`src/rtl/adc_readout_scheduler.sv`:
```
// adc_readout_scheduler
// Buffers one sample per ADC channel and grants the pending channels
// round-robin onto a single valid/ready stream for the serial line formatter.
// Drops are reported per channel through sticky overrun flags.
//
// Optional build macro ADC_SCHED_OVERRUN_CNT_EN adds the overrun_count port,
// a saturating 8-bit drop counter per channel.
//
// CH_W must equal clog2(NUM_CH), with a minimum of 1.

module adc_readout_scheduler #(
    parameter int NUM_CH = 2,
    parameter int DATA_W = 16,
    parameter int CH_W   = 1
) (
    input  logic                     clk,
    input  logic                     reset,
    input  logic [NUM_CH*DATA_W-1:0] adc_data,
    input  logic [NUM_CH-1:0]        adc_data_enable,
    output logic [DATA_W-1:0]        out_data,
    output logic [CH_W-1:0]          out_channel,
    output logic                     out_valid,
    input  logic                     out_ready,
    output logic [NUM_CH-1:0]        pending,
    output logic [NUM_CH-1:0]        overrun,
    input  logic                     overrun_clear
`ifdef ADC_SCHED_OVERRUN_CNT_EN
    ,
    output logic [NUM_CH*8-1:0]      overrun_count
`endif
);

    typedef enum logic {
        IDLE  = 1'b0,
        OFFER = 1'b1
    } state_t;

    localparam logic [CH_W-1:0] LAST_CH = CH_W'(NUM_CH - 1);

    state_t                state_q;
    logic [DATA_W-1:0]     out_data_q;
    logic [CH_W-1:0]       out_channel_q;
    logic                  out_valid_q;
    logic [CH_W-1:0]       last_grant_q;

    logic [NUM_CH-1:0]     enable_q;
    logic [NUM_CH-1:0]     pending_q;
    logic [NUM_CH-1:0]     pending_d;
    logic [NUM_CH-1:0]     overrun_q;
    logic [NUM_CH-1:0]     overrun_d;
    logic [DATA_W-1:0]     slot_q [NUM_CH];

    logic [NUM_CH-1:0]     capture;
    logic [NUM_CH-1:0]     unload;
    logic [NUM_CH-1:0]     store;
    logic [NUM_CH-1:0]     drop;
    logic                  grant;
    logic                  found;
    logic [CH_W-1:0]       sel;

    // Round-robin pick: first pending channel above last_grant, else wrap to the lowest.
    always_comb begin
        // NOTE: every output of a combinational block gets a default first, so no path leaves it unassigned and infers a latch.
        found = 1'b0;
        sel   = last_grant_q;
        for (int i = 0; i < NUM_CH; i++) begin
            if (!found && pending_q[i] && (i > int'(last_grant_q))) begin
                found = 1'b1;
                sel   = CH_W'(i);
            end
        end
        for (int i = 0; i < NUM_CH; i++) begin
            if (!found && pending_q[i] && (i <= int'(last_grant_q))) begin
                found = 1'b1;
                sel   = CH_W'(i);
            end
        end
    end

    // Edge detect, slot unload, capture/drop decisions and next flag values.
    always_comb begin
        grant   = (state_q == IDLE) && (|pending_q);
        capture = adc_data_enable & ~enable_q;
        unload  = '0;
        drop    = '0;
        store   = '0;
        for (int i = 0; i < NUM_CH; i++) begin
            unload[i] = grant && (sel == CH_W'(i));
            // A slot being unloaded this cycle can accept the new sample.
            drop[i]   = capture[i] && pending_q[i] && !unload[i];
            store[i]  = capture[i] && !drop[i];
        end
        // A capture on the slot being granted sets pending again.
        pending_d = (pending_q & ~unload) | store;
        // A drop in the same cycle as a clear leaves its flag set.
        overrun_d = (overrun_clear ? '0 : overrun_q) | drop;
    end

    // Output FSM: load the granted slot in IDLE, hold it in OFFER until accepted.
    always_ff @(posedge clk or negedge reset) begin
        if (!reset) begin
            state_q       <= IDLE;
            out_data_q    <= '0;
            out_channel_q <= '0;
            out_valid_q   <= 1'b0;
            last_grant_q  <= LAST_CH;
        end else begin
            // NOTE: sequential state uses non-blocking assignments so every register samples pre-edge values.
            case (state_q)
                IDLE: begin
                    if (grant) begin
                        out_data_q    <= slot_q[sel];
                        out_channel_q <= sel;
                        out_valid_q   <= 1'b1;
                        last_grant_q  <= sel;
                        state_q       <= OFFER;
                    end
                end
                OFFER: begin
                    if (out_ready) begin
                        out_valid_q <= 1'b0;
                        state_q     <= IDLE;
                    end
                end
                default: begin
                    out_valid_q <= 1'b0;
                    state_q     <= IDLE;
                end
            endcase
        end
    end

    // Enable history and the per-channel pending and overrun flags.
    always_ff @(posedge clk or negedge reset) begin
        if (!reset) begin
            enable_q  <= '0;
            pending_q <= '0;
            overrun_q <= '0;
        end else begin
            enable_q  <= adc_data_enable;
            pending_q <= pending_d;
            overrun_q <= overrun_d;
        end
    end

    // Sample slots: written on an accepted capture.
    // NOTE: the slot storage has no reset; a slot is only read while its pending flag is set, and that flag is reset.
    always_ff @(posedge clk) begin
        for (int i = 0; i < NUM_CH; i++) begin
            if (store[i]) begin
                slot_q[i] <= adc_data[i*DATA_W +: DATA_W];
            end
        end
    end

`ifdef ADC_SCHED_OVERRUN_CNT_EN
    logic [7:0] ovr_cnt_q [NUM_CH];

    // Saturating drop counters; a drop alongside a clear restarts the count at 1.
    always_ff @(posedge clk or negedge reset) begin
        if (!reset) begin
            for (int i = 0; i < NUM_CH; i++) begin
                ovr_cnt_q[i] <= '0;
            end
        end else begin
            for (int i = 0; i < NUM_CH; i++) begin
                if (overrun_clear) begin
                    ovr_cnt_q[i] <= {7'd0, drop[i]};
                end else if (drop[i] && (ovr_cnt_q[i] != 8'hFF)) begin
                    ovr_cnt_q[i] <= ovr_cnt_q[i] + 8'd1;
                end
            end
        end
    end

    // Pack the counters onto the flat output port.
    always_comb begin
        overrun_count = '0;
        for (int i = 0; i < NUM_CH; i++) begin
            overrun_count[i*8 +: 8] = ovr_cnt_q[i];
        end
    end
`endif

    assign out_data    = out_data_q;
    assign out_channel = out_channel_q;
    assign out_valid   = out_valid_q;
    assign pending     = pending_q;
    assign overrun     = overrun_q;

endmodule

```
`config.mk`:
```
export PLATFORM = ihp-sg13g2
export DESIGN_NAME = adc_readout_scheduler
export DESIGN_NICKNAME = d
export VERILOG_FILES = /design/src/rtl/adc_readout_scheduler.sv
export SDC_FILE = /design/constraint.sdc
export NUM_CORES = 1
export LEC_CHECK = 0
export ABC_AREA = 1
export BUFFER_PORTS_ARGS = -buffer_cell sg13g2_buf_2
export CORE_MARGIN = 20
export CORE_UTILIZATION = 54
export DETAILED_ROUTE_END_ITERATION = 10
export GPL_ROUTABILITY_DRIVEN = 0
export PLACE_DENSITY = 0.93
export SLEW_MARGIN = 25
export SYNTH_ARGS = -nofsm -noshare
export SYNTH_HDL_FRONTEND = slang
export SYNTH_SLANG_ARGS = --single-unit
```
`constraint.sdc`:
```
create_clock -name clk -period 1 [get_ports clk]
set_input_delay 0.05 -clock clk [delete_from_list [all_inputs] [get_ports clk]]
set_output_delay 0.05 -clock clk [all_outputs]
set_load 0.01 [all_outputs]
```
==> impl_metrics.py, run 1 <==
metrics = {
    "route": {
        "route.vias.total": 2473,
        "drc": 0,
        "drt_wl_total_um": 11900,
        "ant_nets": 0,
        "firstDrtPassIters": 4,
        "drt_iter0_markers": 162,
        "routedWlPerCell_um": 27.6,
        "via_per_inst": 5.75,
    },
    "status": {
        "outcome": "finished, violations left",
        "failed_checks": "fanout limit",
    },
    "cts": {
        "insertion_delay_ns": 0.33,
        "clock_sinks": 58,
        "cts_tree": "done",
        "cts_buffers": 17,
        "clk_pin_slew_ns": 0.03,
        "root_buffer": "buf_4",
        "htree_levels": 4,
        "clockBufferDepth": 2,
    },
    "grt": {
        "grt_pass1_vias": 2491,
        "antenna_found_initial": 0,
        "grt_pass1_wl_um": 17300,
        "grt_max_degree": 17,
        "track_usage": 0.0936,
        "gr-total-overflow": 0,
    },
    "layout": {
        "fin_area_sq_um": 6560,
        "drive_gt1_frac": 0.298,
        "area_growth_pct": 45.0,
        "antenna_cells": 0,
        "final_util": 0.827,
        "fill_cells": 252,
        "fin_nets": 464,
    },
    "sta": {
        "whs_ns": 0.196,
        "setup-violations-final": 0,
        "worst_pin_slew_ns": 0.255,
        "fin_ws_ns": 0.0233,
        "fmax_mhz": 1020,
        "fin_crit_ns": 0.977,
        "slew_headroom": 0.898,
        "final_max_slew_viol_count": 0,
        "fin_skew_ns": 0.00453,
        "hold_viol": 0,
        "post-route-period-util": 0.977,
        "drv_fanout": 1,
    },
    "die": {
        "nWellTaps": 0,
        "die_area_sq_um": 17300,
        "start_util": 0.570,
        "io-pin-count": 60,
        "die_w_um": 132,
        "num_rows": 23,
        "coreArea_sq_um": 7930,
        "fp.dieH_um": 132,
    },
    "placement": {
        "place_area_sq_um": 5430,
        "portBuffers": 59,
        "pre_cts_ws_ns": 0.0290,
        "dp_hpwl_um": 7150,
    },
    "worst_setup_path": {
        "cp.arrival_ns": 1.18,
        "critPathRequiredTime_ns": 1.21,
        "crit_path_start_kind": "register",
        "cp-end-kind": "register",
        "crit_type": "reg2reg",
        "worst-path-max-fanout": 5,
    },
    "logic_synthesis": {
        "synth_warnings": 1,
        "netlist-cell-type-count": 17,
        "synth-seq-area-share": 0.628,
        "netlist_instances": 261,
        "ys_ff_latch": 58,
        "avgSynthCellArea_sq_um": 17.3,
        "syn_area_sq_um": 4520,
    },
    "power_and_ir_drop": {
        "power_leakage_uw": 0.155,
        "vdd_drop_max_v": 0.00957,
        "power_density_nw_per_um2": 1440,
    },
    "hold_path": {
        "hold_path_class": "in2reg",
    },
    "run": {
        "drv_cap": 0,
    },
}
-- report_power, final --
part | switching (uW) | internal [uW] | total [uW]
logic | 1430 | 1070 | 2500
clock network | 690 | 1220 | 1910
registers | 459 | 4590 | 5050
total | 2580 | 6870 | 9450
-- state kept, by name, summed over array words and instances, names as in the netlist --
register,cells
enable_q,2
last_grant_q,1
out_channel,1
out_data,16
out_valid,1
overrun,2
pending,2
slot_q,32
state_q,1
-- worst paths after layout --
kind	from	endpoint	slack [ns]	cells past startpoint
hold / removal	adc_data_enable[1]	enable_q[1]	0.20	2
max in group asynchronous	reset	out_data[1]	0.35	3
hold reg to reg	overrun[1]	overrun[1]	0.29	2
min in group asynchronous	reset	out_data[0]	0.32	2
setup / recovery	pending[0]	slot_q[0][4]	0.02	8
setup reg to reg	pending[0]	slot_q[0][4]	0.02	8
-- final cells by class --
cell class              instances  area (sq um)  share of cell area
clock buffers                  17           392              0.0598
tie cells                      32           232              0.0354
multi-input cells             169          1460               0.222
inverters                      23           131              0.0199
repair buffers                125          1470               0.224
clock inverters                 6          32.7             0.00498
flip-flops and latches         58          2850               0.434
-- cell usage in the layout (no fill, tap or decap), types with 2 or more instances in the layout --
cell type and instances:
nand2_1 79, buf_2 65, dfrbpq_1 55, dlygate4sd3_1 37, nand3_1 34, tiehi 32, nand2_2 27, inv_1 26
o21ai_1 20, buf_8 20, buf_1 13, buf_4 7, inv_2 3, dfrbpq_2 3, nor2_2 2, nand2b_1 2
a21o_1 2
-- cells by family after synthesis --
| logic type | count (synthesis) | share of synthesized area |
|---|---|---|
| AOI/OAI and AO/OA | 23 | 0.0481 |
| buffers and inverters | 33 | 0.0501 |
| DFF | 58 | 0.628 |
| other | 1 | 0.00160 |
| and+or+nand+nor | 146 | 0.272 |
-- repair_timing --
item                                   in CTS  in global routing
setup endpoints to repair                   3                 43
gates cloned                                0                  0
endpoints found under the hold margin      40                  0
setup buffers                               1                  1
resized for setup                           1                 18
pin swaps                                   0                  4
hold buffers                               37                  0
-- Yosys cell counts, drive strengths merged --
master  number  area, sq um
nand3       34          308
buf         10         99.8
a22oi        1         10.8
o21ai       20          181
dfrbpq      58         2840
nor2b        2         21.8
tiehi        1         7.26
nor2         2         21.8
a21o         2         25.4
nand2b       2         18.1
inv         23          127
nand2      106          860
-- per-stage QoR --
stage	std cells	TNS, ns	power (uW)
final	430	0	9450
after floorplan	292	0	6100
after CTS	429	0	9070
after global placement	368	0	6840
after detailed placement	368	0	7000
after global routing	430	-0.0200	9820
-- layer usage --
metal   share of wire  wire length [um]  track usage  vias to the layer above
Metal5         0.0013                15            0                        -
Metal4          0.092              1100       0.0160                        3
Metal3           0.39              4650        0.130                      144
Metal2           0.51              6110        0.245                     1145
Metal1              -                 -            -                     1181
-- critical path: stages (launching register included) --
cell and delay (ns):
dfrbpq_2 0.22, inv_2 0.04, nand2_2 0.04, nand3_1 0.11, nand2_2 0.11, nand2_2 0.11, buf_4 0.11, nand2_1 0.06
nand2_1 0.07
Note: power is estimated with default switching activity, not from simulation.
==> run 2, diff against run 1 <==
--- a/config.mk
+++ b/config.mk
@@ -8,10 +8,10 @@
 export ABC_AREA = 1
 export BUFFER_PORTS_ARGS = -buffer_cell sg13g2_buf_2
 export CORE_MARGIN = 20
-export CORE_UTILIZATION = 54
+export CORE_UTILIZATION = 25
 export DETAILED_ROUTE_END_ITERATION = 10
 export GPL_ROUTABILITY_DRIVEN = 0
-export PLACE_DENSITY = 0.93
+export PLACE_DENSITY = 0.54
 export SLEW_MARGIN = 25
 export SYNTH_ARGS = -nofsm -noshare
 export SYNTH_HDL_FRONTEND = slang
==> run 2 against run 1 <==
Effect of this change: the flow still finishes with violations (fanout limit); wire length shrank 22%; register-to-register slack better by 0.07 ns; final cell count is 0.47% lower; hold slack better by 0.0050 ns; die area increased by 76%; critical path depth is 4 lower; critical path type unchanged; fmax increased by 7.1%; sequential power is 2% lower; global-route usage decreased by 5.0 points; clock skew is 0.0017 ns higher.
==> impl_metrics.py, run 2 (synthesis results as in run 1) <==
metrics = {
    "status": {
        "outcome": "finished, violations left",
        "failed_checks": "fanout limit",
    },
    "die": {
        "nWellTaps": 0,
        "num_rows": 34,
        "fp.dieH_um": 175,
        "die_area_sq_um": 30500,
        "die_w_um": 175,
        "io-pin-count": 60,
        "start_util": 0.263,
        "coreArea_sq_um": 17200,
    },
    "worst_setup_path": {
        "crit_path_start_kind": "register",
        "crit_start": "pending[1]",
        "cp_cell_sequence": "o21ai_1 > buf_4 > buf_1 > a21o_1",
        "path_depth": 4,
        "slowest_stage": "dfrbpq_2",
        "crit_type": "reg2reg",
        "critPathRequiredTime_ns": 1.21,
        "cp_top_family": "compound AO/OA/AOI/OAI gates",
        "slowest_delay_ns": 0.21,
        "reg2reg_to": "out_channel",
        "cp-end-kind": "register",
        "reg2reg_depth": 4,
        "worst-path-max-fanout": 6,
        "crit_end": "out_channel",
        "critPathBufInv": 2,
        "reg2reg_from": "pending[1]",
        "cp.arrival_ns": 1.13,
        "reg2reg_slack_ns": 0.09,
    },
    "power_and_ir_drop": {
        "power_leakage_uw": 0.713,
        "vdd_drop_max_v": 0.0135,
        "totalPowerFinal_uw": 8920,
        "power_density_nw_per_um2": 1380,
    },
    "route": {
        "route.vias.total": 2062,
        "drt_iter0_markers": 59,
        "wl_metal4_um": 14,
        "via_per_inst": 4.82,
        "ant_nets": 0,
        "drc": 0,
        "routedWlPerCell_um": 21.8,
        "firstDrtPassIters": 4,
        "drt_wl_total_um": 9310,
        "wl_metal3_um": 4150,
        "wirelength_metal2_um": 5150,
    },
    "sta": {
        "setup-violations-final": 0,
        "rsz0062_at_grt": "false",
        "whs_ns": 0.201,
        "worst_pin_slew_ns": 0.233,
        "hold_viol": 0,
        "final_max_slew_viol_count": 0,
        "slew_headroom": 0.907,
        "post-route-period-util": 0.912,
        "drv_fanout": 1,
        "finalSetupTns_ns": 0,
        "fmax_mhz": 1100,
        "fin_skew_ns": 0.00618,
        "fin_crit_ns": 0.912,
    },
    "grt": {
        "grt_pass1_wl_um": 14500,
        "antenna_found_initial": 0,
        "grt_max_degree": 17,
        "track_usage": 0.0437,
        "grt_pass1_vias": 2318,
        "gr-total-overflow": 0,
    },
    "cts": {
        "root_buffer": "buf_4",
        "htree_levels": 4,
        "cts_tree": "done",
        "clock_sinks": 58,
        "insertion_delay_ns": 0.33,
        "clk_pin_slew_ns": 0.03,
        "clockBufferDepth": 2,
        "cts_buffers": 17,
    },
    "hold_path": {
        "hold_path_class": "in2reg",
    },
    "layout": {
        "fin_nets": 462,
        "drive_gt1_frac": 0.276,
        "layout_commonest_cell": "nand2_1",
        "top_register": "slot_q",
        "final_cell_mix": "81 x nand2_1, 65 x buf_2, 57 x dfrbpq_1",
        "fin_area_sq_um": 6460,
        "largest_register_ffs": 32,
        "antenna_cells": 0,
        "area_growth_pct": 42.9,
    },
    "placement": {
        "place_area_sq_um": 5380,
        "portBuffers": 59,
        "dp_hpwl_um": 7270,
    },
    "run": {
        "drv_cap": 0,
    },
}
==> run 2: changes by cell type in the layout (fill, tap and decap cells not counted), sizes merged <==
cell,previous run,this run
buf,105,103
==> run 2: power breakdown <==
part / total (uW) / internal (uW) / switching (uW)
registers: 4960 / 4580 / 377
clock network: 1890 / 1220 / 667
logic: 2080 / 959 / 1120
==> run 2: timing repair <==
item	in CTS	in global routing
endpoints found under the setup margin	0	28
hold buffers	37	0
gates resized for setup	0	9
setup buffers	0	3
hold endpoints to repair	42	0
==> run 2: worst min path at each step <==
stage	start	endpoint	cells after the start
5_1_grt	adc_data_enable[0]	enable_q[0]	2
2_1_floorplan	adc_data_enable[0]	enable_q[0]	0
3_5_place_dp	adc_data_enable[1]	enable_q[1]	1
4_1_cts	adc_data_enable[0]	enable_q[0]	2
6_report	adc_data_enable[1]	enable_q[1]	2
3_3_place_gp	adc_data_enable[1]	enable_q[1]	1
==> run 2: per-stage QoR <==
step | util | worst slack [ns] | std cells
global route | 0.376 | 0.00859 | 428
global placement | 0.313 | 0.0725 | 365
detailed placement | 0.313 | 0.0432 | 365
floorplan | - | 0.111 | 292
CTS | 0.373 | 0.0371 | 425
finish | 0.376 | 0.0884 | 428
==> run 2: final cells by class <==
type,instances,area [sq um]
fill,1106,10700
sequential,58,2840
multi-input combinational,169,1450
timing repair buffer,123,1390
clock buffer,17,392
tie,32,232
inverter,23,127
clock inverter,6,32.7
==> run 2: per-layer routing <==
metal,GRT usage,vias to the layer above,part of all wire
Metal5,0,-,0
Metal4,0.000147,0,0.0015
Metal3,0.0712,6,0.45
Metal2,0.107,889,0.55
Metal1,-,1167,-
==> run 3, diff against run 2 <==
--- a/config.mk
+++ b/config.mk
@@ -12,6 +12,7 @@
 export DETAILED_ROUTE_END_ITERATION = 10
 export GPL_ROUTABILITY_DRIVEN = 0
 export PLACE_DENSITY = 0.54
+export REMOVE_ABC_BUFFERS = 1
 export SLEW_MARGIN = 25
 export SYNTH_ARGS = -nofsm -noshare
 export SYNTH_HDL_FRONTEND = slang
==> run 3 against run 2 <==
Effect of this change: the flow still finishes with violations (fanout limit); non-clock buffer count up 2; fmax down 0.61%; combinational power increased by 8%; clock skew decreased by 0.0042 ns; first-iteration DRC count is 8.5% lower; register-to-register slack barely moved; sequential share of layout area down 0.47 points; largest power group unchanged.
==> impl_metrics.py, run 3 (synthesis results as in run 1) <==
metrics = {
    "sta": {
        "fin_skew_ns": 0.00197,
        "final_max_slew_viol_count": 0,
        "slew_headroom": 0.925,
        "drv_fanout": 1,
        "fmax_mhz": 1090,
        "worst_pin_slew_ns": 0.188,
        "fin_crit_ns": 0.917,
        "whs_ns": 0.194,
        "rsz0062_at_grt": "true",
        "setup-violations-final": 0,
        "post-route-period-util": 0.917,
        "hold_viol": 0,
    },
    "grt": {
        "track_usage": 0.0458,
        "grt_pass1_wl_um": 15300,
        "grt_pass1_vias": 2315,
        "antenna_found_initial": 0,
        "gr-total-overflow": 0,
        "grt_max_degree": 17,
    },
    "die": {
        "die_w_um": 175,
        "nWellTaps": 0,
        "die_area_sq_um": 30500,
        "io-pin-count": 60,
        "start_util": 0.263,
        "fp.dieH_um": 175,
        "num_rows": 34,
        "coreArea_sq_um": 17200,
    },
    "cts": {
        "cts_tree": "done",
        "root_buffer": "buf_4",
        "clock_sinks": 58,
        "clockBufferDepth": 2,
        "cts_buffers": 17,
        "insertion_delay_ns": 0.33,
        "htree_levels": 4,
        "clk_pin_slew_ns": 0.03,
    },
    "worst_setup_path": {
        "path_depth": 8,
        "reg2reg_from": "pending[0]",
        "reg2reg_depth": 8,
        "cp.arrival_ns": 1.12,
        "cp-end-kind": "register",
        "critPathRequiredTime_ns": 1.21,
        "slowest_stage": "dfrbpq_2",
        "cp_cell_sequence": "inv_1 > nand2_2 > nand3_1 > nand2_2 > nand2_2 > buf_8 > nand2_1 > nand2_1",
        "cpMostUsedCell": "nand2_2",
        "reg2reg_to": "slot_q[0][1]",
        "cp_top_family": "simple AND/OR/NAND/NOR gates",
        "crit_path_start_kind": "register",
        "worst-path-max-fanout": 7,
        "crit_type": "reg2reg",
        "reg2reg_slack_ns": 0.08,
        "crit_start": "pending[0]",
        "slowest_delay_ns": 0.20,
        "crit_end": "slot_q[0][1]",
        "critPathBufInv": 2,
    },
    "power_and_ir_drop": {
        "clkPwrFrac": 0.210,
        "vdd_drop_max_v": 0.0235,
        "p_sw_frac": 0.248,
        "p_seq_frac": 0.544,
        "pwr-share-comb": 0.246,
        "power_density_nw_per_um2": 1390,
        "p_switching_uw": 2260,
        "power_leakage_uw": 0.709,
        "p_int_uw": 6850,
    },
    "route": {
        "firstDrtPassIters": 4,
        "via_per_inst": 4.81,
        "drt_iter0_markers": 54,
        "drc": 0,
        "ant_nets": 0,
        "drt_wl_total_um": 9780,
        "routedWlPerCell_um": 22.7,
        "route.vias.total": 2069,
    },
    "layout": {
        "largest_register_ffs": 32,
        "fill_cells": 1109,
        "drive_gt1_frac": 0.293,
        "layout_commonest_cell": "nand2_1",
        "top_register": "slot_q",
        "fin_nets": 464,
        "antenna_cells": 0,
        "final_util": 0.380,
        "final_cell_mix": "80 x nand2_1, 68 x buf_2, 55 x dfrbpq_1",
        "area_growth_pct": 44.6,
    },
    "status": {
        "outcome": "finished, violations left",
        "failed_checks": "fanout limit",
    },
    "placement": {
        "dp_hpwl_um": 7480,
        "portBuffers": 59,
    },
    "hold_path": {
        "hold_path_class": "in2reg",
    },
    "run": {
        "drv_cap": 0,
    },
}
## run 3: power groups by stage
stage,combinational (uW),sequential (uW),clock [uW]
floorplan,1060,4950,0
global placement,2010,4960,0
detailed placement,2070,4980,0
CTS,2170,4950,1960
global route,2560,5030,2060
finish,2240,4950,1910
## run 3: final cells by class
cell class	count	area, sq um	share of cell area
Clock buffer	17	392	0.0599
Tie cell	32	232	0.0355
Sequential cell	58	2850	0.435
Inverter	23	127	0.0194
Timing Repair Buffer	125	1460	0.223
Clock inverter	6	32.7	0.00499
Multi-Input combinational cell	169	1450	0.222
## run 3: worst min path at each step
stage | startpoint | endpoint | slack, ns | depth (start not counted)
floorplan | adc_data_enable[0] | enable_q[0] | 0.08 | 0
global placement | adc_data_enable[1] | enable_q[1] | 0.15 | 1
detailed placement | adc_data_enable[1] | enable_q[1] | 0.15 | 1
CTS | adc_data_enable[1] | enable_q[1] | 0.19 | 2
global route | adc_data_enable[1] | enable_q[1] | 0.17 | 2
finish | adc_data_enable[1] | enable_q[1] | 0.19 | 2
## run 3: routing by layer
layer	global-route usage	wire, um
Metal5	0	0
Metal4	0.000442	85
Metal3	0.0737	4160
Metal2	0.114	5530
## run 3: through the flow
step,instances,area (sq um),TNS (ns),power [uW],setup WS (ns)
floorplan,282,4650,-4.81,6020,-0.298
global placement,362,5410,0,6970,0.0673
detailed placement,362,5410,0,7040,0.0114
CTS,422,6440,0,9080,0.0000161
global route,430,6540,-0.0177,9650,-0.00906
finish,430,6540,0,9110,0.0828
## run 3: repair_timing
action / CTS / global route
setup buffers: 0 / 8
pin swaps: 0 / 2
hold buffers: 37 / 0
gates resized for setup: 1 / 11
hold endpoints to repair: 43 / 0
setup endpoints to repair: 2 / 45
